The PDK used here is IHP SG13G2 with a modified .lib file: the timing, capacitance and power values were changed, while the .lef, .gds and wire RC files are unchanged. All results below are for the modified .lib, and differ from what the original PDK gives.

===== src/rtl/serial_subtractor.sv =====
// Bit-serial WIDTH-bit subtractor: diff = A - B - bin, one bit per clock, LSB first.
// Operands load on an accepted start; diff/bout/ovf are valid while done pulses.
module serial_subtractor #(
   parameter int unsigned WIDTH = 32,
   parameter int unsigned CNT_W = $clog2(WIDTH + 1)
) (
   input  logic             clk,
   input  logic             rst,
   input  logic             start,
   input  logic [WIDTH-1:0] A,
   input  logic [WIDTH-1:0] B,
   input  logic             bin,
   output logic             busy,
   output logic             done,
   output logic [WIDTH-1:0] diff,
   output logic             bout,
   output logic             ovf
);

   typedef enum logic [1:0] {
      StIdle,
      StShift,
      StDone
   } state_e;

   state_e state_q, state_d;

   logic [WIDTH-1:0] a_sr_q, a_sr_d;
   logic [WIDTH-1:0] b_sr_q, b_sr_d;
   logic [WIDTH-1:0] diff_q, diff_d;
   logic [CNT_W-1:0] cnt_q, cnt_d;
   logic             br_q, br_d;
   logic             bout_q, bout_d;
   logic             ovf_q, ovf_d;
   // Captured operand sign bits {A_msb, B_msb}; the shift registers lose them.
   logic [1:0]       msb_q, msb_d;

   logic a_bit, b_bit, d_bit, br_next, last_bit, accept;

   assign a_bit    = a_sr_q[0];
   assign b_bit    = b_sr_q[0];
   assign d_bit    = a_bit ^ b_bit ^ br_q;
   assign br_next  = (~a_bit & b_bit) | (~(a_bit ^ b_bit) & br_q);
   assign last_bit = (cnt_q == CNT_W'(WIDTH - 1));
   assign accept   = (state_q == StIdle) && start;

   // State register
   always_ff @(posedge clk or posedge rst) begin
      if (rst) begin
         state_q <= StIdle;
      end else begin
         state_q <= state_d;
      end
   end

   // Next-state logic
   always_comb begin
      state_d = state_q;
      unique case (state_q)
         StIdle: begin
            if (start) begin
               state_d = StShift;
            end
         end
         StShift: begin
            if (last_bit) begin
               state_d = StDone;
            end
         end
         StDone: begin
            state_d = StIdle;
         end
         default: begin
            state_d = StIdle;
         end
      endcase
   end

   // Outputs decoded from state
   always_comb begin
      busy = 1'b0;
      done = 1'b0;
      unique case (state_q)
         StShift: busy = 1'b1;
         StDone:  done = 1'b1;
         default: ;
      endcase
   end

   // Datapath next-state
   always_comb begin
      a_sr_d = a_sr_q;
      b_sr_d = b_sr_q;
      diff_d = diff_q;
      cnt_d  = cnt_q;
      br_d   = br_q;
      bout_d = bout_q;
      ovf_d  = ovf_q;
      msb_d  = msb_q;
      if (accept) begin
         a_sr_d = A;
         b_sr_d = B;
         br_d   = bin;
         cnt_d  = '0;
         msb_d  = {A[WIDTH-1], B[WIDTH-1]};
      end else if (state_q == StShift) begin
         a_sr_d = {1'b0, a_sr_q[WIDTH-1:1]};
         b_sr_d = {1'b0, b_sr_q[WIDTH-1:1]};
         diff_d = {d_bit, diff_q[WIDTH-1:1]};
         br_d   = br_next;
         cnt_d  = cnt_q + CNT_W'(1);
         if (last_bit) begin
            bout_d = br_next;
            // Operand signs differ and the result sign disagrees with the minuend.
            ovf_d  = (msb_q[1] ^ msb_q[0]) & (d_bit ^ msb_q[1]);
         end
      end
   end

   always_ff @(posedge clk or posedge rst) begin
      if (rst) begin
         a_sr_q <= '0;
         b_sr_q <= '0;
         diff_q <= '0;
         cnt_q  <= '0;
         br_q   <= 1'b0;
         bout_q <= 1'b0;
         ovf_q  <= 1'b0;
         msb_q  <= '0;
      end else begin
         a_sr_q <= a_sr_d;
         b_sr_q <= b_sr_d;
         diff_q <= diff_d;
         cnt_q  <= cnt_d;
         br_q   <= br_d;
         bout_q <= bout_d;
         ovf_q  <= ovf_d;
         msb_q  <= msb_d;
      end
   end

   assign diff = diff_q;
   assign bout = bout_q;
   assign ovf  = ovf_q;

endmodule


===== config.mk =====
export PLATFORM = ihp-sg13g2
export DESIGN_NAME = serial_subtractor
export DESIGN_NICKNAME = d
export VERILOG_FILES = /design/src/rtl/serial_subtractor.sv
export SDC_FILE = /design/constraint.sdc
export NUM_CORES = 1
export LEC_CHECK = 0
export BUFFER_PORTS_ARGS = -buffer_cell sg13g2_buf_2
export CAP_MARGIN = 0
export CORE_UTILIZATION = 52
export DETAILED_ROUTE_END_ITERATION = 16
export LIB_FILES = /design/modified/sg13g2_stdcell_typ_1p20V_25C.lib
export PLACE_DENSITY = 0.87
export RECOVER_POWER = 100
export SYNTH_ARGS = -nofsm -noshare
export SYNTH_HDL_FRONTEND = slang
export SYNTH_SLANG_ARGS = --single-unit

===== constraint.sdc =====
create_clock -name clk -period 2.4 [get_ports clk]
set_clock_uncertainty 0.1 [all_clocks]
set_input_delay 0.36 -clock clk [delete_from_list [all_inputs] [get_ports clk]]
set_output_delay 0.36 -clock clk [all_outputs]
set_load 0.02 [all_outputs]

===== ihp-sg13g2_excerpts/config.mk =====
# Excerpt of ihp-sg13g2/config.mk
# The design's config.mk overrides what is set with ?=.
export DONT_USE_CELLS += \
sg13g2_lgcp_1 \
sg13g2_sighold \
sg13g2_slgcp_1 \
sg13g2_dfrbp_2
export CORE_MARGIN ?= 17.5
export PLACE_DENSITY ?= 0.65
export MIN_ROUTING_LAYER    ?= Metal2
export MAX_ROUTING_LAYER    ?= Metal5

===== ihp-sg13g2_excerpts/tech.lef =====
# Excerpt of ihp-sg13g2/lef/sg13g2_tech.lef
LAYER Metal2
  TYPE ROUTING ;
  DIRECTION VERTICAL ;
  PITCH 0.48 ;
  WIDTH 0.20 ;
END Metal2
LAYER Metal3
  TYPE ROUTING ;
  DIRECTION HORIZONTAL ;
  PITCH 0.42 ;
  WIDTH 0.20 ;
END Metal3
LAYER Metal4
  TYPE ROUTING ;
  DIRECTION VERTICAL ;
  PITCH 0.48 ;
  WIDTH 0.20 ;
END Metal4
LAYER Metal5
  TYPE ROUTING ;
  DIRECTION HORIZONTAL ;
  PITCH 0.42 ;
  WIDTH 0.20 ;
END Metal5
# Excerpt of ihp-sg13g2/lef/sg13g2_stdcell.lef
SITE CoreSite
  CLASS CORE ;
  SIZE 0.48 BY 3.78 ;
END CoreSite

===== ihp-sg13g2_excerpts/setRC.tcl =====
# Excerpt of ihp-sg13g2/setRC.tcl
# kohm/um and pF/um, for estimates until the routed wires are extracted.
set_layer_rc -layer Metal2 -resistance 2.53519E-03 -capacitance 1.69121E-04
set_layer_rc -layer Metal3 -resistance 1.54329E-03 -capacitance 1.82832E-04
set_layer_rc -layer Metal4 -resistance 6.31424E-04 -capacitance 1.66454E-04
set_layer_rc -layer Metal5 -resistance 6.84051E-04 -capacitance 8.57431E-05
set_wire_rc -signal -resistance 2.07259E-03 -capacitance 1.73072E-04
set_wire_rc -clock -resistance 2.48603E-03 -capacitance 1.44812E-04

===== ihp-sg13g2_excerpts/modified/cells.lib =====
/* modified .lib: these are not the original PDK's values */
/* Excerpt of the modified library that the flow read. Cells: for some kinds of gate, the type with
   the most total area after synthesis (run 1). It also covers part of the worst setup path after
   synthesis (run 1). Delay tables are given for some arcs of that path, cut to the rows and columns
   near its slews and loads. Of an arc's conditions, only those that set its delay on the path are
   kept. The other tables are samples, cut to their first index points. Everything else is left out.
   */
/* /design/modified/sg13g2_stdcell_typ_1p20V_25C.lib (modified) */
library (sg13g2_stdcell_typ_1p20V_25C) {
  delay_model : table_lookup;
  capacitive_load_unit (1,pf);
  leakage_power_unit : "1pW";
  time_unit : "1ns";
  voltage_unit : "1V";
  nom_voltage : 1.2;
  power_lut_template (POWER_7x7ds1) {
    variable_1 : input_transition_time;
    variable_2 : total_output_net_capacitance;
  }
  lu_table_template (TIMING_DELAY_7x7ds1) {
    variable_1 : input_net_transition;
    variable_2 : total_output_net_capacitance;
  }
  power_lut_template (passive_POWER_7x1ds1) {
    variable_1 : input_transition_time;
  }
  cell (sg13g2_a22oi_1) {
    area : 10.8486;
    cell_leakage_power : 159.695;
    pin (Y) {
      direction : "output";
      function : "!((A1*A2)+(B1*B2))";
      timing () {
        related_pin : "A1";
        timing_sense : negative_unate;
        timing_type : combinational;
        cell_rise (TIMING_DELAY_7x7ds1) {
          index_1 ("0.0186, 0.0966, 0.174");
          index_2 ("0.001, 0.0234");
          values ( \
            "0.05029, 0.172562", \
            "0.076286, 0.203536", \
            "0.091745, 0.229318" \
          );
        }
      }
      internal_power () {
        related_pin : "B2";
        rise_power (POWER_7x7ds1) {
          index_1 ("0.0186, 0.0966, 0.174");
          index_2 ("0.001, 0.0234");
          values ( \
            "0.00385925, 0.00422367", \
            "0.00346432, 0.00388644", \
            "0.00354248, 0.0038575" \
          );
        }
      }
    }
    pin (A1) {
      direction : "input";
      capacitance : 0.00232771;
    }
    pin (A2) {
      direction : "input";
      capacitance : 0.00232177;
    }
    pin (B1) {
      direction : "input";
      capacitance : 0.0022784;
    }
    pin (B2) {
      direction : "input";
      capacitance : 0.00226154;
    }
  }
  cell (sg13g2_and2_1) {
    area : 9.072;
    cell_leakage_power : 118.345;
    pin (X) {
      direction : "output";
      function : "(A*B)";
      timing () {
        related_pin : "B";
        timing_sense : positive_unate;
        timing_type : combinational;
        cell_rise (TIMING_DELAY_7x7ds1) {
          index_1 ("0.0186, 0.0966");
          index_2 ("0.001, 0.0234");
          values ( \
            "0.0474791, 0.0936037", \
            "0.0681939, 0.114847" \
          );
        }
      }
    }
    pin (A) {
      direction : "input";
      capacitance : 0.00213575;
    }
    pin (B) {
      direction : "input";
      capacitance : 0.00213034;
    }
  }
  cell (sg13g2_buf_1) {
    area : 7.2576;
    cell_leakage_power : 141.206;
    pin (X) {
      direction : "output";
      function : "A";
      timing () {
        related_pin : "A";
        timing_sense : positive_unate;
        timing_type : combinational;
        cell_rise (TIMING_DELAY_7x7ds1) {
          index_1 ("0.0186, 0.0966");
          index_2 ("0.0234, 0.039, 0.0648");
          values ( \
            "0.104937, 0.144591, 0.210045", \
            "0.135797, 0.175516, 0.240868" \
          );
        }
      }
    }
    pin (A) {
      direction : "input";
      capacitance : 0.00237656;
    }
  }
  cell (sg13g2_buf_2) {
    area : 9.072;
    pin (X) {
      direction : "output";
      function : "A";
      timing () {
        related_pin : "A";
        timing_sense : positive_unate;
        timing_type : combinational;
        cell_rise (TIMING_DELAY_7x7ds1) {
          index_1 ("0.0186, 0.0966");
          index_2 ("0.001, 0.0468");
          values ( \
            "0.0510222, 0.114844", \
            "0.0850926, 0.149898" \
          );
        }
      }
    }
    pin (A) {
      direction : "input";
      capacitance : 0.00275022;
    }
  }
  cell (sg13g2_dfrbpq_1) {
    area : 48.9888;
    cell_leakage_power : 786.195;
    pin (Q) {
      direction : "output";
      function : "IQ";
      timing () {
        related_pin : "CLK";
        timing_sense : non_unate;
        timing_type : rising_edge;
        cell_rise (TIMING_DELAY_7x7ds1) {
          index_1 ("0.0186, 0.0966, 0.174");
          index_2 ("0.001, 0.0234");
          values ( \
            "0.10004, 0.141796", \
            "0.124085, 0.166209", \
            "0.140513, 0.18256" \
          );
        }
      }
    }
    pin (CLK) {
      direction : "input";
      capacitance : 0.00310204;
      internal_power () {
        rise_power (passive_POWER_7x1ds1) {
          index_1 ("0.0186, 0.0966, 0.174");
          values ( \
            "0.0173435, 0.016737, 0.0167784" \
          );
        }
      }
    }
    pin (D) {
      direction : "input";
      capacitance : 0.00158997;
    }
    pin (RESET_B) {
      direction : "input";
      capacitance : 0.00569706;
    }
    ff (IQ,IQN) {
      clear : "RESET_B'";
      clocked_on : "CLK";
      next_state : "D";
    }
  }
  cell (sg13g2_inv_1) {
    area : 5.4432;
    cell_leakage_power : 91.3546;
    pin (Y) {
      direction : "output";
      function : "!(A)";
      timing () {
        related_pin : "A";
        timing_sense : negative_unate;
        timing_type : combinational;
        cell_rise (TIMING_DELAY_7x7ds1) {
          index_1 ("0.0186, 0.0966");
          index_2 ("0.001, 0.0234, 0.039");
          values ( \
            "0.0170687, 0.0704644, 0.106354", \
            "0.0330617, 0.105725, 0.143044" \
          );
        }
      }
    }
    pin (A) {
      direction : "input";
      capacitance : 0.00209324;
    }
  }
  cell (sg13g2_mux2_1) {
    area : 18.144;
    cell_leakage_power : 226.632;
    pin (X) {
      direction : "output";
      function : "(!S*A0)+(S*A1)";
      timing () {
        related_pin : "S";
        timing_sense : negative_unate;
        timing_type : combinational;
        when : "(A0 * !A1)";
        cell_fall (TIMING_DELAY_7x7ds1) {
          index_1 ("0.0966, 0.174, 0.3294");
          index_2 ("0.001, 0.0234");
          values ( \
            "0.139314, 0.192778", \
            "0.156545, 0.209914", \
            "0.181263, 0.234708" \
          );
        }
      }
      internal_power () {
        related_pin : "S";
        rise_power (POWER_7x7ds1) {
          index_1 ("0.0186, 0.0966, 0.174");
          index_2 ("0.001, 0.0234, 0.039");
          values ( \
            "0.0127982, 0.0133349, 0.0133737", \
            "0.0126695, 0.0131789, 0.0132612", \
            "0.0126255, 0.0130351, 0.0131219" \
          );
        }
      }
    }
    pin (A0) {
      direction : "input";
      capacitance : 0.00297519;
    }
    pin (A1) {
      direction : "input";
      capacitance : 0.00308653;
    }
    pin (S) {
      direction : "input";
      capacitance : 0.00540383;
    }
  }
  cell (sg13g2_nand2_1) {
    area : 7.2576;
    cell_leakage_power : 58.4968;
    pin (Y) {
      direction : "output";
      function : "!(A*B)";
      timing () {
        related_pin : "A";
        timing_sense : negative_unate;
        timing_type : combinational;
        cell_rise (TIMING_DELAY_7x7ds1) {
          index_1 ("0.0186, 0.0966, 0.174");
          index_2 ("0.001, 0.0234");
          values ( \
            "0.0170385, 0.0651452", \
            "0.0327792, 0.0971347", \
            "0.0406345, 0.122481" \
          );
        }
      }
    }
    pin (A) {
      direction : "input";
      capacitance : 0.0031168;
    }
    pin (B) {
      direction : "input";
      capacitance : 0.00321637;
    }
  }
  cell (sg13g2_nor2_1) {
    area : 7.2576;
    cell_leakage_power : 108.63;
    pin (Y) {
      direction : "output";
      function : "!(A+B)";
    }
    pin (A) {
      direction : "input";
      capacitance : 0.00328393;
    }
    pin (B) {
      direction : "input";
      capacitance : 0.00315258;
    }
  }
  cell (sg13g2_nor2b_1) {
    area : 9.072;
    pin (Y) {
      direction : "output";
      function : "!(A+!B_N)";
      timing () {
        related_pin : "B_N";
        timing_sense : positive_unate;
        timing_type : combinational;
        cell_rise (TIMING_DELAY_7x7ds1) {
          index_1 ("0.0186, 0.0966, 0.174");
          index_2 ("0.001, 0.0234, 0.039");
          values ( \
            "0.0654204, 0.184911, 0.266625", \
            "0.0959404, 0.215656, 0.297621", \
            "0.11556, 0.235441, 0.317375" \
          );
        }
      }
    }
    pin (A) {
      direction : "input";
      capacitance : 0.00315736;
    }
    pin (B_N) {
      direction : "input";
      capacitance : 0.0024472;
    }
  }
  cell (sg13g2_o21ai_1) {
    area : 9.072;
    cell_leakage_power : 112.71;
    pin (Y) {
      direction : "output";
      function : "!((A1+A2)*B1)";
      timing () {
        related_pin : "A1";
        timing_sense : negative_unate;
        timing_type : combinational;
        cell_rise (TIMING_DELAY_7x7ds1) {
          index_1 ("0.0186, 0.0966");
          index_2 ("0.001, 0.0234");
          values ( \
            "0.0688467, 0.230336", \
            "0.0982087, 0.263713" \
          );
        }
      }
    }
    pin (A1) {
      direction : "input";
      capacitance : 0.0034727;
    }
    pin (A2) {
      direction : "input";
      capacitance : 0.00344082;
    }
    pin (B1) {
      direction : "input";
      capacitance : 0.00330592;
    }
  }
  cell (sg13g2_xnor2_1) {
    area : 14.5152;
    cell_leakage_power : 296.046;
    pin (Y) {
      direction : "output";
      function : "!(A^B)";
      timing () {
        related_pin : "A";
        timing_sense : non_unate;
        timing_type : combinational;
        cell_rise (TIMING_DELAY_7x7ds1) {
          index_1 ("0.0186, 0.0966, 0.174");
          index_2 ("0.001, 0.0234");
          values ( \
            "0.0402531, 0.137947", \
            "0.060634, 0.161751", \
            "0.0732949, 0.182312" \
          );
        }
      }
    }
    pin (A) {
      direction : "input";
      capacitance : 0.0062964;
    }
    pin (B) {
      direction : "input";
      capacitance : 0.00569891;
    }
  }
}

Results with the modified .lib:
Word-level counts from Yosys, hierarchy flattened:

Cells that the tools add are included.

* bits in registers: 109
* input port bits: 68

* add/sub/neg operators: 1
* equal/unequal tests: 5
* multiplexer cells: 13
* bitwise operators: 11
* reduce and logical (&&, ||, !) cells: 6

Operator list (number)
* two-way mux 32 bit: 4
* two-way mux 6 bit: 2
* adder 6 x 1 -> 6 bit, second input constant: 1
* equality test 6 x 5 -> 1 bit, second input constant: 1
* two-way mux 1 bit: 4
* two-way mux 2 bit: 2
* inequality test 2 bit, second input constant: 2
* case mux 2 bit (2 select lines): 1
* AND reduction 2 bit: 2
* bitwise XOR 1 bit: 4
* bitwise AND 1 bit: 3
* inverter 1 bit: 3
* AND reduction 3 bit: 1
* equality test 2 x 1 -> 1 bit, second input constant: 1
* equality test 2 bit, second input constant: 1
* zero test 2 bit: 1
* nonzero test 2 bit: 1
* logical AND 1 bit: 1
* OR 1 bit: 1

Longest topological paths before layout:

Gate-level depths: netlist (run 1).

* word-level depth: 6
* mapped depth: 7
* mapped depth without buffers: 4

Least setup slack after synthesis (run 1):

OpenSTA, ideal clock, no wires.

* path kind: input to register
* from: input port start
* to: register msb_q[0]
* setup time: 0.077 ns
* data arrival time: 0.830 ns
* path slack: 1.393 ns
* stages on the path: 5
* path buffers: 2
* cell sequence: nor2b_1 > buf_2 > and2_1 > buf_1 > mux2_1

* word-level cells in the longest chain between the ends: 1

RTL lines
* start: declaration: RTL line 9 `input logic start,`
* logical AND 1 bit: RTL line 45 `assign accept = (state_q == StIdle) && start;`
* end signal: assignment: RTL line 138 `msb_q <= msb_d;`
* end: declaration: RTL line 36 `logic [1:0] msb_q, msb_d;`

Every way passes these cells.
A chain may end at the register's enable or synchronous reset.

Worst setup path after layout (run 1):

* from: register state_q[0]
* to: output port busy

* word-level cells in the longest chain between the ends: 2

RTL lines
* start: declaration: RTL line 26 `state_e state_q, state_d;`
* start signal: assignment: RTL line 50 `state_q <= StIdle;`
* start signal: assignment: RTL line 52 `state_q <= state_d;`
* equality test 2 x 1 -> 1 bit: RTL line 83 `unique case (state_q)`
* two-way mux 1 bit: RTL line 83
* end: declaration: RTL line 13 `output logic busy,`

Every way passes these cells.

Use of the excerpt's cells after synthesis (run 1):

Instances and area
* dfrbpq_1: number 109, area of all instances 5339.8 um2
* a22oi_1: number 67, area of all instances 726.9 um2
* mux2_1: number 40, area of all instances 725.8 um2
* o21ai_1: number 65, area of all instances 589.7 um2
* nand2_1: number 65, area of all instances 471.7 um2
* buf_1: number 26, area of all instances 188.7 um2
* buf_2: number 7, area of all instances 63.5 um2
* nor2_1: number 7, area of all instances 50.8 um2
* inv_1: number 7, area of all instances 38.1 um2
* nor2b_1: number 4, area of all instances 36.3 um2
* xnor2_1: number 2, area of all instances 29.0 um2
* and2_1: number 2, area of all instances 18.1 um2
* types not in the excerpt (9): number 14, area of all instances 177.8 um2
* total: number 415, area of all instances 8456.2 um2

Slew, load and delay along the worst setup path after synthesis (run 1):

OpenSTA, ideal clock, no wires.

* path kind: input to register
* arrival at the input port: 0.3600 ns

Arcs
* nor2b_1: pins B_N -> Y, transitions rise -> rise, input transition 0.0000 ns, fanout 1, load 0.0028 pF, cell delay 0.0677 ns, output arrival 0.4277 ns
* buf_2: pins A -> X, transitions rise -> rise, input transition 0.0387 ns, fanout 10, load 0.0237 pF, cell delay 0.0916 ns, output arrival 0.5193 ns
* and2_1: pins B -> X, transitions rise -> rise, input transition 0.0544 ns, fanout 1, load 0.0024 pF, cell delay 0.0599 ns, output arrival 0.5792 ns
* buf_1: pins A -> X, transitions rise -> rise, input transition 0.0167 ns, fanout 7, load 0.0254 pF, cell delay 0.1093 ns, output arrival 0.6885 ns
* mux2_1: pins S -> X, transitions rise -> fall, input transition 0.1017 ns, fanout 1, load 0.0016 pF, cell delay 0.1419 ns, output arrival 0.8304 ns

* data arrival time: 0.8304 ns
* required time: 2.2234 ns
* path slack: 1.3930 ns

Results with the modified .lib:
==> results of run 1 <==
cells in the final DEF (no fill, tap or decap):
cell type  synthesis  final
buf_2              7     70
and2_1             2      2
xor2_1             2      2
nand2_1           65     65
nor2b_1            4      5
buf_4              0      1
o21ai_1           65     65
nand4_1            1      1
a22oi_1           67     67
nand2b_1           4      4
inv_1              7      7
buf_8              2     16
xnor2_1            2      2
nand3_1            1      1
nor2_1             7      8
dfrbpq_1         109    109
buf_1             26    100
a21oi_1            1      1
a21o_1             1      1
mux2_1            40     40
power groups by stage:
stage,logic (mW),clock network [mW],registers (mW)
3_5_place_dp,1.68,0,5.81
5_1_grt,1.74,1.09,5.83
4_1_cts,1.69,1.02,5.77
6_report,1.61,1.01,5.76
2_1_floorplan,1.07,0,5.89
3_3_place_gp,1.62,0,5.77
layout make-up:
cell class,count,area [sq um],share of cell area
Sequential cell,109,5340,0.539
Inverter,7,38.1,0.00385
Timing Repair Buffer,167,1330,0.135
Clock buffer,20,419,0.0423
Multi-Input combinational cell,264,2770,0.280
state kept, by name, indices dropped and copies added, names as in the netlist:
register and cells:
bout 1, b_sr_q 32, a_sr_q 32, state_q 2
br_q 1, ovf 1, cnt_q 6, msb_q 2
diff 32
tightest hold or removal path, delay by kind of cell, from the launching register on:
family / cells / cell delay [ns]
flops: 1 / 0.12
simple gates: 1 / 0.02
compound gates: 1 / 0.04
layer usage:
layer   vias to the layer above  GRT usage
Metal1                     1880          -
Metal4                        0          0
Metal3                      103      0.122
Metal2                     1701      0.232
Metal5                        -          0
logic make-up after synthesis:
logic type / after synthesis
simple gates: 86
xor+xnor: 4
compound gates: 134
mux: 40
flops: 109
buf+inv: 42
worst max path at each step:
stage	from	endpoint	cells past startpoint
finish	state_q[0]	busy	3
global route	state_q[0]	diff[5]	6
CTS	state_q[0]	diff[5]	6
detailed placement	start	b_sr_q[18]	7
global placement	start	b_sr_q[17]	7
floorplan	rst	a_sr_q[0]	1
through the flow:
stage               worst slack (ns)  utilization  hold slack (ns)
floorplan                      0.176            -           0.0810
finish                          1.00        0.624           0.0961
CTS                             1.05        0.629           0.0824
global route                   0.902        0.624           0.0751
detailed placement             0.867        0.603           0.0922
global placement               0.996        0.603           0.0872
==> impl_metrics.ini, run 1 <==
[timing]
rsz0062_at_grt = no
final-max-slew-violation-count = 0
setup_tns_ns = 0
tightest_slew_ns = 0.277
max_freq_ghz = 0.717
post-route-period-util = 0.581
hold_viol_final = 0
drv_fanout = 1
slew_headroom = 0.890
period_minus_slack_ns = 1.40
finalSetupViolations = 0

[pwr]
p_seq_frac = 0.687
p_clk_frac = 0.120
ir_drop_mv = 10.0
switching_power_mw = 1.48
p_per_area_nw_per_um2 = 846
total_leakage_power_nw = 475
combPwrFrac = 0.193
p_sw_frac = 0.177
p_total_mw = 8.38
internal-power_mw = 6.90

[synth]
synth_simple_gate_area_share = 0.0777
synth_top_cell_by_area = dfrbpq_1
synth_top_area_frac = 0.631
synth_compound_area_frac = 0.158
yosysWarnings = 1
syn_area_sq_um = 8460
yosysSeqAreaShare = 0.631
postSynthCellCount = 415
synthMuxAreaShare = 0.0858
ys_types = 21
ys_ff_latch = 109
synth_area_leaders = dfrbpq_1, a22oi_1, mux2_1
avgSynthCellArea_sq_um = 20.4
synth_comb_area_leader = compound AO/OA/AOI/OAI gates
synth_xor_area_frac = 0.00687
ys_top_cells_by_count = dfrbpq_1, a22oi_1, nand2_1, o21ai_1, mux2_1
synth_nets = 483
yosysMostFrequentCell = dfrbpq_1
ys.flop_type = dfrbpq_1

[route]
routedWlPerCell_um = 28.9
finalWirelength_um = 16400
viasPerCell = 6.50
drt_iter0_markers = 205
antenna_left = 0
top_layer_used = Metal4
route.metal3.wl_um = 6660
vias = 3684
dr.pass1.iters = 4
drt-metal2-wl_um = 9220
route.metal4.wl_um = 504
post-route-drc-count = 0

[min_path]
hp-class = flop to flop
min_from = b_sr_q[16]
whs_path_depth = 2
worstHoldEndpoint = b_sr_q[16]

[grt]
grt_pass1_wl_um = 26000
antenna_found_initial = 0
grt_use_total = 0.0853
grt_max_degree = 17
grt_pass1_vias = 3817
overflow = 0

[setup_path]
worst-endpoint-required_ns = 1.94
slowest_delay_ns = 0.19
r2r_end = diff[5]
slowest_stage = nor2b_1
r2r_slack_ns = 1.01
crit_fanout = 7
arrival_ns = 0.94
r2r_start = state_q[0]
crit_family = buffers and inverters
cp_common_cell = buf_1
cp-start-kind = flop
worstRegToRegCells = 6
crit_path_end_kind = primary output
crit_type = flop to primary output
cp_cell_sequence = buf_1 > nor2b_1 > buf_1
cp_num_buf_inv = 2

[layout]
drive_above_1_share = 0.153
areaGrowthSynthToFinish_pct = 17.1
fillCellCount = 788
instances_no_fill = 567
fin_area_sq_um = 9900
nets = 634
n_antenna_cell = 0

[clock_tree]
insertion_delay_ns = 0.31
cts_buffer_depth = 2
cts-buffers-inserted = 17
postCtsSetupBuffers = 0
cts_tree = built
ctsResizeCount = 0
clock-sinks = 109
h-tree-depth = 4
clk_pin_slew_ns = 0.03
hold_buffers = 0
clockRootBuffer = buf_4

[floorplan]
initial_utilization = 0.533
die_h_um = 163
die_x_um = 163
ios = 104
taps = 0
num_rows = 33
core_area_sq_um = 15900
design.die.area_sq_um = 26400

[outcome]
outcome = finished, violations left
violations = fanout limit

[place]
place_congestion = 0.525
placed_area_sq_um = 9560
portBuffers = 103
dp_hpwl_um = 12800
dp_cells = 547

[flow_run]
cap_violations = 0
No activity file was read; power rests on OpenSTA's default activity.
==> run 2, diff against run 1 <==
--- a/config.mk
+++ b/config.mk
@@ -5,6 +5,7 @@
 export SDC_FILE = /design/constraint.sdc
 export NUM_CORES = 1
 export LEC_CHECK = 0
+export ABC_AREA = 1
 export BUFFER_PORTS_ARGS = -buffer_cell sg13g2_buf_2
 export CAP_MARGIN = 0
 export CORE_UTILIZATION = 52
==> constraint.sdc (replaced) <==
create_clock -name clk -period 1.4 [get_ports clk]
set_clock_uncertainty 0.1 [all_clocks]
set_input_delay 0.21 -clock clk [delete_from_list [all_inputs] [get_ports clk]]
set_output_delay 0.21 -clock clk [all_outputs]
set_load 0.02 [all_outputs]
Results with the modified .lib:
==> impl_metrics.ini, run 2 <==
[outcome]
outcome = finished, violations left
violations = fanout limit

[synth]
avgSynthCellArea_sq_um = 17.8
yosysWarnings = 1
postSynthCellCount = 495
ys.flop_type = dfrbpq_1
synth_top_cell_by_area = dfrbpq_1
yosysMostFrequentCell = nand2_1
synth_top_area_frac = 0.606
synth_area_leaders = dfrbpq_1, nand2_1, nand3_1
synth_nets = 563
ys_types = 19
ys_top_cells_by_count = nand2_1, dfrbpq_1, nand3_1, mux2_1, inv_1
ys_ff_latch = 109
yosysSeqAreaShare = 0.606
syn_area_sq_um = 8810

[setup_path]
arrival_ns = 0.91
crit_type = flop to primary output
r2r_slack_ns = 0.37
cp-start-kind = flop
worstRegToRegCells = 8
worst-endpoint-required_ns = 1.09
crit_start = state_q[0]
crit_path_end_kind = primary output
r2r_start = state_q[1]
crit_fanout = 8
r2r_end = b_sr_q[20]

[clock_tree]
insertion_delay_ns = 0.31
h-tree-depth = 4
cts_buffer_depth = 2
cts_tree = built
clk_pin_slew_ns = 0.03
clockRootBuffer = buf_4
cts-buffers-inserted = 17
clock-sinks = 109

[place]
dp_hpwl_um = 12100
placed_area_sq_um = 9810
portBuffers = 103
place_congestion = 0.499

[grt]
grt_pass1_wl_um = 26700
antenna_found_initial = 0
grt_use_total = 0.0850
grt_max_degree = 17
grt_pass1_vias = 4133
overflow = 0

[timing]
slew_headroom = 0.883
setup_tns_ns = 0
max_freq_ghz = 0.822
finalSetupViolations = 0
period_minus_slack_ns = 1.22
post-route-period-util = 0.869
rsz0062_at_grt = no
tightest_slew_ns = 0.293
hold_viol_final = 0
drv_fanout = 1
final-max-slew-violation-count = 0

[layout]
n_antenna_cell = 0
nets = 782
layout_commonest_cell = nand2_1
final_cell_mix = nand2_1, dfrbpq_1, buf_1, nand3_1, buf_2
final_core_util = 0.672
drive_above_1_share = 0.127
fin_area_sq_um = 11200
areaGrowthSynthToFinish_pct = 27.0

[floorplan]
ios = 104
taps = 0
core_area_sq_um = 16700
initial_utilization = 0.529
die_h_um = 165
die_x_um = 165
num_rows = 34
design.die.area_sq_um = 27300

[route]
drt_iter0_markers = 190
routedWlPerCell_um = 23.6
antenna_left = 0
finalWirelength_um = 16900
vias = 4027
dr.pass1.iters = 4
post-route-drc-count = 0
viasPerCell = 5.63

[pwr]
total_leakage_power_nw = 466
p_clk_frac = 0.112
ir_drop_mv = 29.0
switching_power_mw = 2.93
p_seq_frac = 0.667
internal-power_mw = 12.5
p_sw_frac = 0.190
combPwrFrac = 0.220
p_per_area_nw_per_um2 = 1380

[flow_run]
cap_violations = 0

[min_path]
hp-class = input pin to flop
min_from = start
whs_path_depth = 4
worstHoldEndpoint = cnt_q[1]
run 2: cell count changes in the layout (fill, tap and decap cells not counted), moves of 4 or more:
| cell | change |
|---|---|
| inv_1 | +11 |
| o21ai_1 | -59 |
| dlygate4sd3_1 | +65 |
| a21oi_1 | +4 |
| a22oi_1 | -67 |
| nor2_1 | +4 |
| nand2_1 | +145 |
| nor2b_1 | -5 |
| buf_1 | -6 |
| mux2_1 | -10 |
| nand3_1 | +68 |
run 2: per-layer routing:
| metal | wire (um) | part of all wire | vias up | GRT usage |
|---|---|---|---|---|
| Metal1 | - | - | 2117 | - |
| Metal2 | 9350 | 0.55 | 1811 | 0.225 |
| Metal3 | 6830 | 0.40 | 97 | 0.121 |
| Metal4 | 704 | 0.042 | 2 | 0.00694 |
| Metal5 | 4 | 0.00024 | - | 0 |
run 2: critical path, cell delays in order (launching register included):
cell and delay, ns:
dfrbpq_1 0.13, nand2_2 0.07, inv_2 0.07, buf_1 0.18, buf_1 0.15
run 2: stage by stage:
step	setup WS, ns	std cells	hold slack [ns]	total power [mW]
6_report	0.184	715	0.0534	15.4
5_1_grt	0.0899	715	0.0675	16.0
4_1_cts	0.180	715	0.0307	15.6
3_3_place_gp	0.396	630	0.0831	13.6
3_5_place_dp	0.327	630	0.0955	13.7
2_1_floorplan	0.131	495	0.0751	12.9
run 2: power groups by stage:
stage	clock network, mW	registers, mW	logic (mW)
6_report	1.73	10.3	3.40
5_1_grt	1.87	10.4	3.71
4_1_cts	1.75	10.3	3.52
3_5_place_dp	0	10.4	3.39
3_3_place_gp	0	10.3	3.26
2_1_floorplan	0	10.5	2.42
run 2: cells by family after synthesis:
| logic type | synth area share |
|---|---|
| AND/OR/NAND/NOR | 0.264 |
| flip-flops | 0.606 |
| AO/OA/AOI/OAI | 0.0113 |
| multiplexers | 0.0618 |
| XOR/XNOR | 0.00165 |
| buffers and inverters | 0.0554 |
run 2: worst max-delay path by stage:
| stage | to | cells after the start |
|---|---|---|
| 2_1_floorplan | a_sr_q[0] | 1 |
| 3_3_place_gp | b_sr_q[17] | 7 |
| 3_5_place_dp | a_sr_q[29] | 7 |
| 4_1_cts | busy | 4 |
| 5_1_grt | busy | 5 |
| 6_report | busy | 4 |
run 2: layout make-up:
| class | instances | area [sq um] |
|---|---|---|
| multi-input cells | 340 | 2970 |
| repair buffers | 225 | 2340 |
| clock buffers | 20 | 419 |
| inverters | 21 | 123 |
| flip-flops and latches | 109 | 5340 |
| fillers | 782 | 5460 |
run 2: repair_timing:
action                    CTS  global route
gates resized for setup     0             0
hold endpoints to repair   67             0
setup buffers               0             0
hold buffers               65             0
==> run 3, diff against run 2 <==
--- a/config.mk
+++ b/config.mk
@@ -5,7 +5,6 @@
 export SDC_FILE = /design/constraint.sdc
 export NUM_CORES = 1
 export LEC_CHECK = 0
-export ABC_AREA = 1
 export BUFFER_PORTS_ARGS = -buffer_cell sg13g2_buf_2
 export CAP_MARGIN = 0
 export CORE_UTILIZATION = 52
Results with the modified .lib:
==> impl_metrics.ini, run 3 (synthesized netlist as in run 1, its figures left out) <==
[outcome]
outcome = finished, violations left
violations = fanout limit

[setup_path]
crit_path_end_kind = primary output
cp_num_buf_inv = 2
worst-endpoint-required_ns = 1.09
worstRegToRegCells = 7
slowest_delay_ns = 0.23
crit_start = state_q[0]
crit_family = buffers and inverters
r2r_start = state_q[0]
critical_path_depth = 3
cp-start-kind = flop
cp_cell_sequence = nor2b_2 > buf_2 > buf_1
crit_fanout = 8
slowest_stage = nor2b_2
arrival_ns = 1.00
crit_type = flop to primary output

[floorplan]
taps = 0
num_rows = 33
initial_utilization = 0.533
die_x_um = 163
design.die.area_sq_um = 26400
core_area_sq_um = 15900
die_h_um = 163
ios = 104

[place]
place_congestion = 0.520
portBuffers = 103
dp_hpwl_um = 12800

[clock_tree]
clk_pin_slew_ns = 0.03
h-tree-depth = 4
clock-sinks = 109
cts_buffer_depth = 2
clockRootBuffer = buf_4
cts_tree = built
cts-buffers-inserted = 17
insertion_delay_ns = 0.30

[timing]
rsz0062_at_grt = no
hold_viol_final = 0
final-max-slew-violation-count = 0
tightest_slew_ns = 0.230
period_minus_slack_ns = 1.31
max_freq_ghz = 0.765
slew_headroom = 0.908
setup_tns_ns = 0
post-route-period-util = 0.933
finalSetupViolations = 0
drv_fanout = 1

[min_path]
hp-class = input pin to flop
whs_path_depth = 3
min_from = A[6]

[route]
drt-metal2-wl_um = 9800
viasPerCell = 6.29
finalWirelength_um = 17000
routedWlPerCell_um = 27.6
post-route-drc-count = 0
drt_iter0_markers = 259
vias = 3880
route.metal3.wl_um = 6590
antenna_left = 0
route.metal4.wl_um = 619
dr.pass1.iters = 4

[layout]
regArea_sq_um = 5340
n_antenna_cell = 0
fillCellCount = 722
multiInputGateArea_sq_um = 2780
final_cell_mix = dfrbpq_1, buf_1, buf_2, a22oi_1
nets = 684
drive_above_1_share = 0.147
layout_commonest_cell = dfrbpq_1
areaGrowthSynthToFinish_pct = 26.6

[pwr]
ir_drop_mv = 9.15
p_per_area_nw_per_um2 = 1350
total_leakage_power_nw = 449
p_total_mw = 14.4

[grt]
grt_pass1_vias = 3958
overflow = 0
grt_pass1_wl_um = 26500
antenna_found_initial = 0
grt_max_degree = 17
grt_use_total = 0.0863

[flow_run]
cap_violations = 0
## run 3: per-stage QoR
stage          area [sq um]  setup WS [ns]  utilization  hold slack (ns)  cells
2_1_floorplan          8460          0.131            -           0.0810    415
3_3_place_gp           9620          0.260        0.606           0.0873    551
3_5_place_dp           9620          0.162        0.606           0.0913    551
4_1_cts               10700         0.0937        0.676        0.0000748    613
5_1_grt               10700         0.0347        0.675        0.0000951    617
6_report              10700         0.0932        0.675          0.00884    617
## run 3: final cells by class
type | count | area share
sequential | 109 | 0.499
multi-input combinational | 264 | 0.259
timing repair buffer | 217 | 0.199
clock buffer | 20 | 0.0391
inverter | 7 | 0.00356
## run 3: what timing repair did
action / CTS / global route
setup buffers: 0 / 0
resized for setup: 0 / 0
hold buffers: 42 / 4
hold endpoints to repair: 45 / 4
## run 3: per-layer routing
metal,global-route usage,part of all wire,vias to the layer above
Metal1,-,-,1977
Metal2,0.241,0.58,1771
Metal3,0.118,0.39,130
Metal4,0.000694,0.036,2
Metal5,0,0.000059,-
## run 3: worst min-delay path: cells and delay by family
kind,cells,cell delay [ns]
buf+inv,1,0.05
compound gates,2,0.13
## run 3: worst paths after layout
check,endpoint,slack [ns]
max,busy,0.09
min,a_sr_q[6],0.009
max reg2reg,b_sr_q[20],0.18
min reg2reg,a_sr_q[28],0.10
max in group asynchronous,a_sr_q[25],0.29
min in group asynchronous,b_sr_q[17],0.42
## run 3: power breakdown
part	switching (mW)	internal [mW]
Clock	0.741	0.955
Sequential	0.517	9.37
Combinational	1.28	1.59
Total	2.54	11.9
